$ cat config.mk
export PLATFORM = ihp-sg13g2
export DESIGN_NAME = ftoi_wb_buffer
export DESIGN_NICKNAME = d
export VERILOG_FILES = /design/src/rtl/ftoi_wb_buffer.sv
export SDC_FILE = /design/constraint.sdc
export NUM_CORES = 1
export LEC_CHECK = 0
export BUFFER_PORTS_ARGS = -buffer_cell sg13g2_buf_4
export CAP_MARGIN = 20
export CORE_MARGIN = 22
export CORE_UTILIZATION = 65
export CTS_CLUSTER_DIAMETER = 80
export DETAILED_ROUTE_END_ITERATION = 10
export GPL_ROUTABILITY_DRIVEN = 0
export MAX_ROUTING_LAYER = Metal4
export PLACE_DENSITY = 0.95
export SYNTH_ARGS = -nofsm -noshare
export SYNTH_HDL_FRONTEND = slang
export SYNTH_SLANG_ARGS = --single-unit
$ cat constraint.sdc
create_clock -name clk -period 10.6 [get_ports clk]
set_input_delay 1.06 -clock clk [delete_from_list [all_inputs] [get_ports clk]]
set_output_delay 1.06 -clock clk [all_outputs]
set_load 0.02 [all_outputs]
$ cat src/rtl/ftoi_wb_buffer.sv
// In-order writeback buffer behind the ftoi converter: allocates a tag entry per issued
// conversion, captures untagged results in issue order, and drains {tag,data} to the regfile.
module ftoi_wb_buffer #(
   parameter int unsigned DEPTH = 8,
   parameter int unsigned TAG_W = 6
) (
   input  logic                     clk,
   input  logic                     rst,
   input  logic                     issue_valid,
   input  logic [TAG_W-1:0]         issue_tag,
   output logic                     issue_ready,
   output logic                     cvt_start,
   input  logic                     cvt_result_valid,
   input  logic [31:0]              cvt_result,
   output logic                     wb_valid,
   output logic [TAG_W-1:0]         wb_tag,
   output logic [31:0]              wb_data,
   input  logic                     wb_ready,
   output logic [$clog2(DEPTH):0]   inflight_count,
   output logic                     err_orphan
);

   localparam int unsigned AW = $clog2(DEPTH);
   localparam logic [AW:0] FULL_COUNT = DEPTH[AW:0];
   localparam logic [AW:0] PTR_ONE    = 1;

   logic [AW:0]       head_ptr;
   logic [AW:0]       fill_ptr;
   logic [AW:0]       tail_ptr;
   logic [AW:0]       count_q;
   logic              orphan_q;
   logic [TAG_W-1:0]  tag_mem  [DEPTH];
   logic [31:0]       data_mem [DEPTH];
   logic [DEPTH-1:0]  filled_q;

   logic [AW-1:0]     head_idx;
   logic [AW-1:0]     fill_idx;
   logic [AW-1:0]     tail_idx;
   logic              accept;
   logic              pending;
   logic              capture;
   logic              pop;

   assign head_idx = head_ptr[AW-1:0];
   assign fill_idx = fill_ptr[AW-1:0];
   assign tail_idx = tail_ptr[AW-1:0];

   // Ready depends only on the registered count, so a pop never opens a slot in the same cycle.
   assign issue_ready = (count_q != FULL_COUNT);
   assign accept      = issue_valid & issue_ready;
   assign cvt_start   = accept;

   assign pending = (fill_ptr != tail_ptr);
   assign capture = cvt_result_valid & pending;

   assign wb_valid = filled_q[head_idx];
   assign wb_tag   = tag_mem[head_idx];
   assign wb_data  = data_mem[head_idx];
   assign pop      = wb_valid & wb_ready;

   assign inflight_count = count_q;
   assign err_orphan     = orphan_q;

   always_ff @(posedge clk or posedge rst) begin
      if (rst) begin
         head_ptr <= '0;
         fill_ptr <= '0;
         tail_ptr <= '0;
         count_q  <= '0;
         orphan_q <= 1'b0;
      end else begin
         if (accept)  tail_ptr <= tail_ptr + PTR_ONE;
         if (capture) fill_ptr <= fill_ptr + PTR_ONE;
         if (pop)     head_ptr <= head_ptr + PTR_ONE;
         if (cvt_result_valid && !pending) orphan_q <= 1'b1;
         case ({accept, pop})
            2'b10:   count_q <= count_q + PTR_ONE;
            2'b01:   count_q <= count_q - PTR_ONE;
            default: count_q <= count_q;
         endcase
      end
   end

   // Allocation, capture and pop always address distinct entries in a given cycle,
   // so the per-entry updates below never collide.
   always_ff @(posedge clk or posedge rst) begin
      if (rst) begin
         filled_q <= '0;
         for (int unsigned i = 0; i < DEPTH; i++) begin
            tag_mem[i]  <= '0;
            data_mem[i] <= '0;
         end
      end else begin
         if (accept) begin
            tag_mem[tail_idx]  <= issue_tag;
            filled_q[tail_idx] <= 1'b0;
         end
         if (capture) begin
            data_mem[fill_idx] <= cvt_result;
            filled_q[fill_idx] <= 1'b1;
         end
         if (pop) filled_q[head_idx] <= 1'b0;
      end
   end

endmodule

# Word-level counts from Yosys, hierarchy flattened
# Cells that the tools add are included.
[word_totals] out_inout_bits=46 reg_bits=329 input_bits=43 word_cells=85
[classes] mux=24 n_eq_ne=4 n_lt_le_gt_ge=11 n_bitwise=11 n_reduce_logical=8 n_addsub=5
[ops] operator="$bwmux W256" count=1
[ops] operator="$bmux W32 S3" count=1
[ops] operator="$demux W32 S3" count=1
[ops] operator="$mux W32" count=3
[ops] operator="$bwmux W48" count=1
[ops] operator="$mux W8" count=3
[ops] operator="$bmux W6 S3" count=1
[ops] operator="$demux W6 S3" count=1
[ops] operator="$mux W6" count=3
[ops] operator="$add A4 B1 Y4 const B" count=4
[ops] operator="$and A8 B8 Y8" count=2
[ops] operator="$not A8 Y8" count=2
[ops] operator="$ge A4 B4 Y1 const B" count=3
[ops] operator="$lt A3 B4 Y1 const B" count=3
[ops] operator="$not A3 Y4" count=3
[ops] operator="$demux W1 S3" count=3
[ops] operator="$ge A3 B1 Y1 const B" count=3
[ops] operator="$lt A4 B1 Y1 const B" count=2
[ops] operator="$or A8 B8 Y8" count=1
[ops] operator="$pmux W4 S2" count=1
[ops] operator="$logic_and A1 B1 Y1" count=6
[ops] operator="$mux W1" count=4
[ops] operator="$ne A4 B4 Y1" count=1
[ops] operator="$ne A4 B4 Y1 const B" count=1
[ops] operator="7 further kinds" count=9

# Logic depth before layout (Yosys ltp)
# Gate-level depths: netlist (run 1).
[depth] ltp_word=11 ltp_mapped=11 ltp_nobuf=7

# Worst setup path before layout (run 1)
# OpenSTA, ideal clock, no wires.
[synth_path] path_kind="input to output" from="in issue_valid" to="out cvt_start" path_buffers=2 required_time_ns=9.540 path_stages=5 arrival_time_ns=1.482 setup_slack_ns=8.058 path_cell_list="buf_1 -> inv_1 -> a21o_1 -> buf_4 -> inv_2"
[synth_via] elab_chain_len=1
[synth_rtl] item="from (decl)" line_no="9" rtl="input logic issue_valid,"
[synth_rtl] item="$and A1 B1 Y1" line_no="50" rtl="assign accept = issue_valid & issue_ready;"
[synth_rtl] item="to (decl)" line_no="12" rtl="output logic cvt_start,"
# No other way between the ends.

# Final worst setup path (run 1)
[layout_path] from="reg head_ptr[1]" to="out wb_data[24]"
[layout_via] elab_chain_len=4
[layout_rtl] item="from (decl)" line_no="27" rtl="logic [AW:0] head_ptr;"
[layout_rtl] item="from (signal assigned)" line_no="74" rtl="if (pop) head_ptr <= head_ptr + PTR_ONE;"
[layout_rtl] item="$not A3 Y4 (not written as such)" line_no="58" rtl="assign wb_data = data_mem[head_idx];"
[layout_rtl] item="$bmux W32 S3" line_no="58"
[layout_rtl] item="$mux W32 (not written as such) (2 in series)" line_no="58"
[layout_rtl] item="to (decl)" line_no="17" rtl="output logic [31:0] wb_data,"
# No other way between the ends. The select of a mux whose other input is x is not followed.

==> results.cfg, run 1 <==
[status]
status = complete, no violations

[critical_path]
worstSetupStartpointType = register
cp_slowest_cell = nor2_1
critPathArrivalTime_ps = 2210
slowest_delay_ps = 380
r2r_slack_ps = 7730
r2r_start = fill_ptr[0]
path_buf_inv = 4
reg2regPathDepth = 8
crit_chain = inv_1 -> buf_1 -> nor2_1 -> buf_1 -> a22oi_1 -> nor2_1 -> a221oi_1 -> o21ai_1 -> buf_4
r2r_end = data_mem[244]
crit_path_end_kind = output pin
path_delay_family = buffers and inverters
path_class = reg -> out
required_ps = 9540
crit_path_max_fanout = 7

[clock_tree]
cts_tree = built
cts_buffer_depth = 3
cts.sinks = 328
postCtsHoldBufs = 0
cts_made_buffers = 50
path_clk_slew_ps = 30
cts_root_buf = buf_8
insertion_delay_ps = 320
cts-htree-levels = 3
cts_resized = 0
cts_setup_buffers = 0

[floorplanning]
start_util_pct = 65.97
dieArea_um2 = 62890
chipWidth_um = 250.8
pin_count = 89
fp.coreArea_um2 = 42130
tap_cells = 0
fp.dieH_um = 250.8
rows = 54

[grt]
grt.total_usage_pct = 16.62
antenna_found_initial = 0
overflow = 0
grt_pass1_wl_mm = 86.40
grt_max_degree = 9
grt_pass1_vias = 10936

[synthesis]
ys_ff_latch = 328
synth_cell_type_count = 30
synth_cells = 1150
ys_warn_count = 1
synthesis.area_um2 = 27790
synthFlopType = dfrbpq_1
syn_nets = 1193
synth_area_per_cell_um2 = 24.17
synth-seq-area-share_pct = 57.81

[timing]
rsz0062_at_grt = no
drv_fanout = 0
finalCritPeriodShare_pct = 30.89
timing.setup.tns_ps = 0
layout_min_cycle_time_ps = 3275
setup_viol = 0
fmax_mhz = 305.4
tightestPinTransition_ps = 1154
setup_ws_ps = 7325
finClkSkew_ps = 6.523
slew_viol_final = 0
slew_headroom_pct = 53.97
hold_viol_final = 0

[route]
post-route-drc-count = 0
vias_per_cell = 7.960
drtIter0Drc = 813
dr.pass1.iters = 5
finalWirelength_mm = 56.52
antenna_left = 0
route.vias.total = 10380
wl_per_cell_um = 43.34

[final_layout]
synthToLayoutAreaGrowth_pct = 11.82
num_antenna_cells = 0
fin_cells = 1304
fin_nets = 1342
drive_above_1_share_pct = 11.35
mostFrequentLayoutCells = 361 x mux2_1, 328 x dfrbpq_1, 143 x buf_1, 88 x buf_4, 51 x a22oi_1
final_common_cell = mux2_1

[run]
drv_cap = 0

[placement]
io_buffer_count = 88
placed_cells = 1247
place_ws_ps = 7352
dpl.hpwl_mm = 37.83

[worst_hold_path]
holdPathStages = 1
whs_endpoint = fill_ptr[3]
min_path_type = reg -> reg
worstHoldStart = fill_ptr[3]

[power_and_ir_drop]
p_per_area_nw_per_um2 = 179.1
leakage_nw = 996.1
vdd_drop_max_uv = 3198
==> routing by layer <==
metal	global-route usage, %	part of all wire [%]	wire length, um	vias to the layer above
Metal1	-	-	-	4741
Metal2	30.92	51	29070	5127
Metal3	17.68	42	23750	512
Metal4	0.9508	6.5	3695	0
Metal5	-	0	0	-
==> worst max path at each step <==
stage	from	to	slack (ps)	depth (start not counted)
floorplan	rst	data_mem[0]	3810	1
global placement	cvt_result_valid	data_mem[244]	7490	7
detailed placement	cvt_result_valid	data_mem[251]	7350	7
CTS	head_ptr[2]	wb_data[24]	7340	10
global route	head_ptr[2]	wb_data[7]	7150	9
finish	head_ptr[1]	wb_data[24]	7330	9
==> through the flow <==
| step | utilization [%] | hold slack [ps] | cell area, um^2 | power (mW) |
|---|---|---|---|---|
| 2_1_floorplan | - | 263.8 | 27790 | 3.923 |
| 3_3_place_gp | 68.10 | 275.2 | 28690 | 4.344 |
| 3_5_place_dp | 68.10 | 285.1 | 28690 | 4.416 |
| 4_1_cts | 73.77 | 294.2 | 31080 | 5.554 |
| 5_1_grt | 73.77 | 301.7 | 31080 | 5.760 |
| 6_report | 73.77 | 294.7 | 31080 | 5.566 |
==> synthesized netlist by cell type, types with 15 or more instances <==
cell type / number / area, um^2
a21oi_1: 18 / 163.3
a221oi_1: 46 / 667.7
a22oi_1: 51 / 553.3
buf_1: 69 / 500.8
buf_2: 31 / 281.2
buf_4: 18 / 261.3
buf_8: 16 / 377.4
dfrbpq_1: 328 / 16070
inv_1: 19 / 103.4
mux2_1: 361 / 6550
mux4_1: 15 / 571.5
nand2_1: 21 / 152.4
nor2_1: 28 / 203.2
o21ai_1: 39 / 353.8
xnor2_1: 15 / 217.7
==> final cells by class <==
class	instances	area, um^2
Sequential cell	328	16070
Fill cell	1420	11050
Multi-Input combinational cell	668	10200
Clock buffer	57	2390
Timing Repair Buffer	231	2315
Inverter	20	110.7
==> state kept, by name (all words and copies together), names as in the netlist <==
name / cells
data_mem: 256
err_orphan: 1
fill_ptr: 4
filled_q: 8
head_ptr: 3
inflight_count: 4
tag_mem: 48
tail_ptr: 4
==> power breakdown <==
group / internal, mW / total, mW / switching, mW
registers: 2.52 / 2.78 / 0.257
clock network: 0.716 / 1.09 / 0.369
logic: 0.881 / 1.70 / 0.818
==> cell families after synthesis <==
logic type / share of synthesized area, %
flip-flops: 57.81
XOR/XNOR: 0.8878
buffers and inverters: 5.510
AND/OR/NAND/NOR: 3.362
multiplexers: 25.62
AO/OA/AOI/OAI: 6.802
(Power assumes the default switching activity.)
==> run 2, diff against run 1 <==
ABC_AREA = 1   (was unset)
CORE_UTILIZATION = 60   (was 65)
PLACE_DENSITY = 0.92   (was 0.95)
clock period = 3.3 ns   (was 10.6 ns; I/O delays follow)
==> run 2 against run 1 <==
- worst setup slack got worse by 6800 ps
- design area fell by 1.3%
- clock skew is 10 ps higher
- flip-flop and latch count did not move
==> results.cfg, run 2 <==
[placement]
dpl.hpwl_mm = 40.77
io_buffer_count = 88
placed_cells = 1707

[power_and_ir_drop]
internal_power_mw = 11.79
leakage_nw = 1097
p_seq_share_pct = 52.0
p_total_mw = 16.42
combinationalPowerShare_pct = 26.8
power_frac_clock_pct = 21.2
p_switching_mw = 4.627
vdd_drop_max_uv = 6959
switching_share_pct = 28.19
p_per_area_nw_per_um2 = 535.2

[final_layout]
regMostFlops = data_mem
num-fill-cells = 1715
synthToLayoutAreaGrowth_pct = 14.59
mostFrequentLayoutCells = 348 x nand2_1, 328 x dfrbpq_1, 324 x o21ai_1, 190 x buf_1, 121 x a22oi_1
largest_register_ffs = 256
top_regs = data_mem x256, tag_mem x48, filled_q x8
final_common_cell = nand2_1
multi_input_area_um2 = 9052
num_antenna_cells = 0
register_area_um2 = 16070
fin_cells = 1764
fin_nets = 1802
drive_above_1_share_pct = 10.15

[clock_tree]
cts-htree-levels = 3
cts_buffer_depth = 3
cts_made_buffers = 50
cts.sinks = 328
cts_tree = built
cts_resized = 0
postCtsHoldBufs = 0
insertion_delay_ps = 330
cts_root_buf = buf_8
cts_setup_buffers = 0
path_clk_slew_ps = 30

[critical_path]
r2r_end = inflight_count[3]
critPathArrivalTime_ps = 2460
crit_path_max_fanout = 8
crit_chain = buf_1 -> buf_1 -> nand2_2 -> nor2_1 -> buf_1 -> buf_1 -> a22oi_1 -> nand3_1 -> buf_4
r2r_start = head_ptr[0]
worstSetupStartpointType = register
crit_path_end_kind = output pin
path_delay_family = buffers and inverters
reg2regPathDepth = 14
r2r_slack_ps = 1210
worstSetupEndpoint = wb_data[17]
path_common_cell = buf_1
slowest_delay_ps = 340
crit_start = head_ptr[0]
cp_slowest_cell = nor2_1
required_ps = 2970
path_class = reg -> out
path_buf_inv = 5
crit_cells = 9

[grt]
grt_pass1_vias = 12670
grt_pass1_wl_mm = 92.53
antenna_found_initial = 0
top_usage_layer = Metal2
metal4_usage_pct = 0.7719
use_metal2_pct = 31.04
grt.total_usage_pct = 16.56
grt_max_degree = 9
use_metal3_pct = 17.59
overflow = 0

[synthesis]
synth_cell_type_count = 29
synthFlopType = dfrbpq_1
syn_nets = 1581
synthesis.area_um2 = 26770
synth.most_common_cell = nand2_1
synthTopCellsByCount = 348 x nand2_1, 328 x dfrbpq_1, 324 x o21ai_1, 121 x a22oi_1, 77 x inv_1
synth_area_per_cell_um2 = 17.40
yosys.area.top_type = dfrbpq_1
synth_area_leaders = dfrbpq_1 60%, o21ai_1 11%, nand2_1 9.4%
ys_ff_latch = 328
synth_cells = 1538
synth-seq-area-share_pct = 60.04
ys_warn_count = 1
synthDominantCellAreaShare_pct = 60.04

[timing]
layout_min_cycle_time_ps = 2788
timing.setup.tns_ps = 0
setup_viol = 0
rsz0062_at_grt = no
drv_fanout = 0
tightestPinTransition_ps = 552.9
fmax_mhz = 358.7
finClkSkew_ps = 16.97
finalCritPeriodShare_pct = 84.48
slew_headroom_pct = 77.95
hold_viol_final = 0
slew_viol_final = 0

[status]
status = complete, no violations

[worst_hold_path]
min_path_type = in -> reg

[route]
post-route-drc-count = 0
route.vias.total = 13089
wl_per_cell_um = 33.87
drtIter0Drc = 1099
vias_per_cell = 7.420
dr.pass1.iters = 5
antenna_left = 0
finalWirelength_mm = 59.74

[run]
drv_cap = 0

[floorplanning]
chipWidth_um = 255.2
dieArea_um2 = 65130
start_util_pct = 61.10
fp.coreArea_um2 = 43810
pin_count = 89
rows = 55
tap_cells = 0
fp.dieH_um = 255.2
## run 2: changes by cell type after synthesis, sizes merged, moves of 14 or more
cell	delta
mux2	-360
nand2	+346
o21ai	+285
a22oi	+70
inv	+61
a221oi	-42
nand2b	+39
nand4	+31
buf	-23
nor2b	+19
mux4	-15
and2	-14
## run 2: per-layer routing
layer | up-vias | wire, um
Metal5 | - | 0
Metal4 | 0 | 5405
Metal3 | 866 | 25740
Metal2 | 6262 | 28600
Metal1 | 5961 | -
## run 2: worst register-to-register path: cells and delay by family, from the launching register on
kind                   cells  stage delay [ps]
DFF                        1              310
and+or+nand+nor           11             1150
buffers and inverters      2              480
AOI/OAI and AO/OA          1               60
## run 2: how the worst min path moves through the flow
stage / from / slack [ps] / depth (start not counted) / end
floorplan: data_mem[222] / 270 / 2 / data_mem[222]
detailed placement: data_mem[79] / 280 / 2 / data_mem[79]
global route: cvt_result_valid / 180 / 3 / err_orphan
global placement: data_mem[224] / 270 / 2 / data_mem[224]
CTS: cvt_result_valid / 180 / 3 / err_orphan
finish: cvt_result_valid / 200 / 3 / err_orphan
## run 2: kinds of logic (layout without fill, tap and decap cells)
family	count (synthesis)	count (layout)	synth area share, %
muxes	1	1	0.06780
AOI/OAI and AO/OA	475	475	17.03
buffers and inverters	192	418	6.149
xor gates and xnor gates	16	16	0.8678
and+or+nand+nor	526	526	15.84
DFF	328	328	60.04
## run 2: power groups by stage
stage	clock network, mW	registers (mW)	logic (mW)
2_1_floorplan	0	8.30	2.77
3_3_place_gp	0	8.45	4.03
3_5_place_dp	0	8.50	4.22
4_1_cts	3.46	8.51	4.36
5_1_grt	3.59	8.63	4.80
6_report	3.48	8.53	4.40
## run 2: cell type report
| cell class | count | share of cell area [%] |
|---|---|---|
| inverter | 81 | 1.591 |
| sequential | 328 | 52.39 |
| clock buffer | 57 | 7.791 |
| timing repair buffer | 280 | 8.719 |
| multi-input combinational | 1018 | 29.51 |
## run 2: through the flow
| step | util [%] | area, um^2 | worst slack (ps) | hold slack [ps] |
|---|---|---|---|---|
| 3_3_place_gp | 64.56 | 28280 | 1034 | 275.0 |
| 4_1_cts | 70.01 | 30670 | 563.8 | 179.4 |
| 6_report | 70.01 | 30670 | 512.3 | 195.8 |
| 5_1_grt | 70.01 | 30670 | 379.6 | 176.5 |
| 3_5_place_dp | 64.56 | 28280 | 929.7 | 278.7 |
| 2_1_floorplan | - | 26770 | 1336 | 265.3 |
==> run 3, diff against run 2 <==
ABC_AREA = 0   (was 1)
CORE_UTILIZATION = 54   (was 60)
PLACE_DENSITY = 0.88   (was 0.92)
clock period = 2.45 ns   (was 3.3 ns; I/O delays follow)
==> run 3 against run 2 <==
- design area increased by 1.9%
- sequential power increased by 40%
- sequential share of layout area decreased by 0.98 points
- clock power increased by 34%
- hold slack got worse by 50 ps
- worst setup slack got worse by 360 ps
- flip-flop and latch count unchanged
- first-iteration DRC count decreased by 42%
- clock skew decreased by 8.6 ps
- register-to-register slack got worse by 690 ps
- via count decreased by 24%
- final cell count decreased by 25%
==> results.cfg, run 3 (synthesis results as in run 1) <==
[final_layout]
top_regs = data_mem x256, tag_mem x48, filled_q x8
design_area_um2 = 31260
drive_above_1_share_pct = 12.39
synthToLayoutAreaGrowth_pct = 12.46
regMostFlops = data_mem
fin_cells = 1324
post-route-util_pct = 61.86
num_antenna_cells = 0
num-fill-cells = 2216
largest_register_ffs = 256
fin_nets = 1362
mostFrequentLayoutCells = 361 x mux2_1, 328 x dfrbpq_1, 148 x buf_1, 88 x buf_4, 51 x a22oi_1
final_common_cell = mux2_1

[route]
drtIter0Drc = 639
wl_metal4_mm = 1.946
wl_metal3_mm = 24.06
route.vias.total = 9938
vias_per_cell = 7.506
finalWirelength_mm = 53.75
antenna_left = 0
post-route-drc-count = 0
wl_metal2_mm = 27.75
dr.pass1.iters = 4
wl_per_cell_um = 40.60

[clock_tree]
cts_made_buffers = 50
cts_setup_buffers = 0
cts-htree-levels = 3
path_clk_slew_ps = 30
postCtsHoldBufs = 0
cts_buffer_depth = 3
cts.sinks = 328
cts_root_buf = buf_8
cts_tree = built
cts_resized = 0
insertion_delay_ps = 320

[critical_path]
path_common_cell = buf_1
crit_path_end_kind = output pin
r2r_slack_ps = 520
r2r_end = filled_q[1]
slowest_delay_ps = 270
cp_slowest_cell = buf_1
path_class = reg -> out
worstSetupStartpointType = register
r2r_start = head_ptr[2]
crit_path_max_fanout = 8
crit_chain = buf_1 -> and2_1 -> buf_1 -> buf_1 -> a22oi_1 -> o21ai_1 -> buf_4
required_ps = 2200
reg2regPathDepth = 9
critPathArrivalTime_ps = 2050

[grt]
grt_pass1_wl_mm = 82.25
grt.total_usage_pct = 13.21
grt_max_degree = 9
grt_pass1_vias = 10754
top_usage_layer = Metal2
use_metal3_pct = 15.44
overflow = 0
antenna_found_initial = 0
metal4_usage_pct = 0.3072
use_metal2_pct = 23.28

[power_and_ir_drop]
combinationalPowerShare_pct = 30.6
power_frac_clock_pct = 19.5
internal_power_mw = 17.85
switching_share_pct = 25.39
p_seq_share_pct = 49.9
vdd_drop_max_uv = 10250
p_per_area_nw_per_um2 = 765.7
p_switching_mw = 6.078
leakage_nw = 1485

[placement]
io_buffer_count = 88
placed_cell_area_um2 = 28870
dpl.hpwl_mm = 38.45
placed_cells = 1267

[status]
status = complete, no violations

[timing]
finClkSkew_ps = 8.363
slew_headroom_pct = 72.43
hold_viol_final = 0
timing.setup.tns_ps = 0
setup_viol = 0
rsz0062_at_grt = no
slew_viol_final = 0
layout_min_cycle_time_ps = 2299
fmax_mhz = 434.9
tightestPinTransition_ps = 691.3
drv_fanout = 0
finalCritPeriodShare_pct = 93.85

[run]
drv_cap = 0

[floorplanning]
pin_count = 89
dieArea_um2 = 73370
tap_cells = 0
chipWidth_um = 270.9
fp.coreArea_um2 = 50530
fp.dieH_um = 270.9
start_util_pct = 55.01
rows = 59

[worst_hold_path]
holdPathStages = 2
min_path_type = in -> reg
worstHoldStart = cvt_result[31]
whs_endpoint = data_mem[191]
[run 3: cell count changes in the layout (fill, tap and decap cells not counted), sizes merged, moves of 42 or more]
cell / previous run / this run
o21ai: 324 / 39
nand2: 367 / 21
a221oi: 4 / 46
inv: 81 / 20
a22oi: 121 / 51
mux2: 1 / 361
[run 3: critical path, delay by kind of cell, from the launching register on]
family / cells / cell delay [ps]
compound gates: 2 / 410
buf+inv: 4 / 920
flops: 1 / 180
simple gates: 1 / 230
[run 3: worst max path at each step]
| stage | from | cells past startpoint | to |
|---|---|---|---|
| floorplan | rst | 1 | data_mem[0] |
| global placement | head_ptr[0] | 7 | wb_data[22] |
| detailed placement | tail_ptr[1] | 6 | data_mem[67] |
| CTS | head_ptr[0] | 7 | wb_data[24] |
| global route | head_ptr[0] | 7 | wb_data[22] |
| finish | head_ptr[0] | 7 | wb_data[24] |
[run 3: final cells by class]
type | count | area, um^2 | area share (%)
inverters | 20 | 116.1 | 0.3715
repair buffers | 251 | 2488 | 7.958
clock buffers | 57 | 2390 | 7.645
multi-input cells | 668 | 10200 | 32.62
flip-flops and latches | 328 | 16070 | 51.41
[run 3: metal layers]
layer | part of all wire [%] | vias to the layer above
Metal5 | 0 | -
Metal4 | 3.6 | 0
Metal3 | 45 | 286
Metal2 | 52 | 4852
Metal1 | - | 4800
[run 3: power by group through the flow]
| stage | logic, mW | clock network (mW) | registers, mW |
|---|---|---|---|
| 6_report | 7.33 | 4.66 | 11.9 |
| 3_3_place_gp | 7.05 | 0 | 11.9 |
| 2_1_floorplan | 5.26 | 0 | 11.6 |
| 4_1_cts | 7.34 | 4.65 | 11.9 |
| 5_1_grt | 7.88 | 4.83 | 12.1 |
| 3_5_place_dp | 7.22 | 0 | 11.9 |
[run 3: stage by stage]
stage | power (mW) | setup WS [ps] | hold WS, ps
global route | 24.83 | 50.07 | 114.7
detailed placement | 19.17 | 595.3 | 285.2
floorplan | 16.82 | 571.3 | 263.8
global placement | 18.90 | 642.0 | 275.3
finish | 23.93 | 150.6 | 145.5
CTS | 23.91 | 178.7 | 115.8
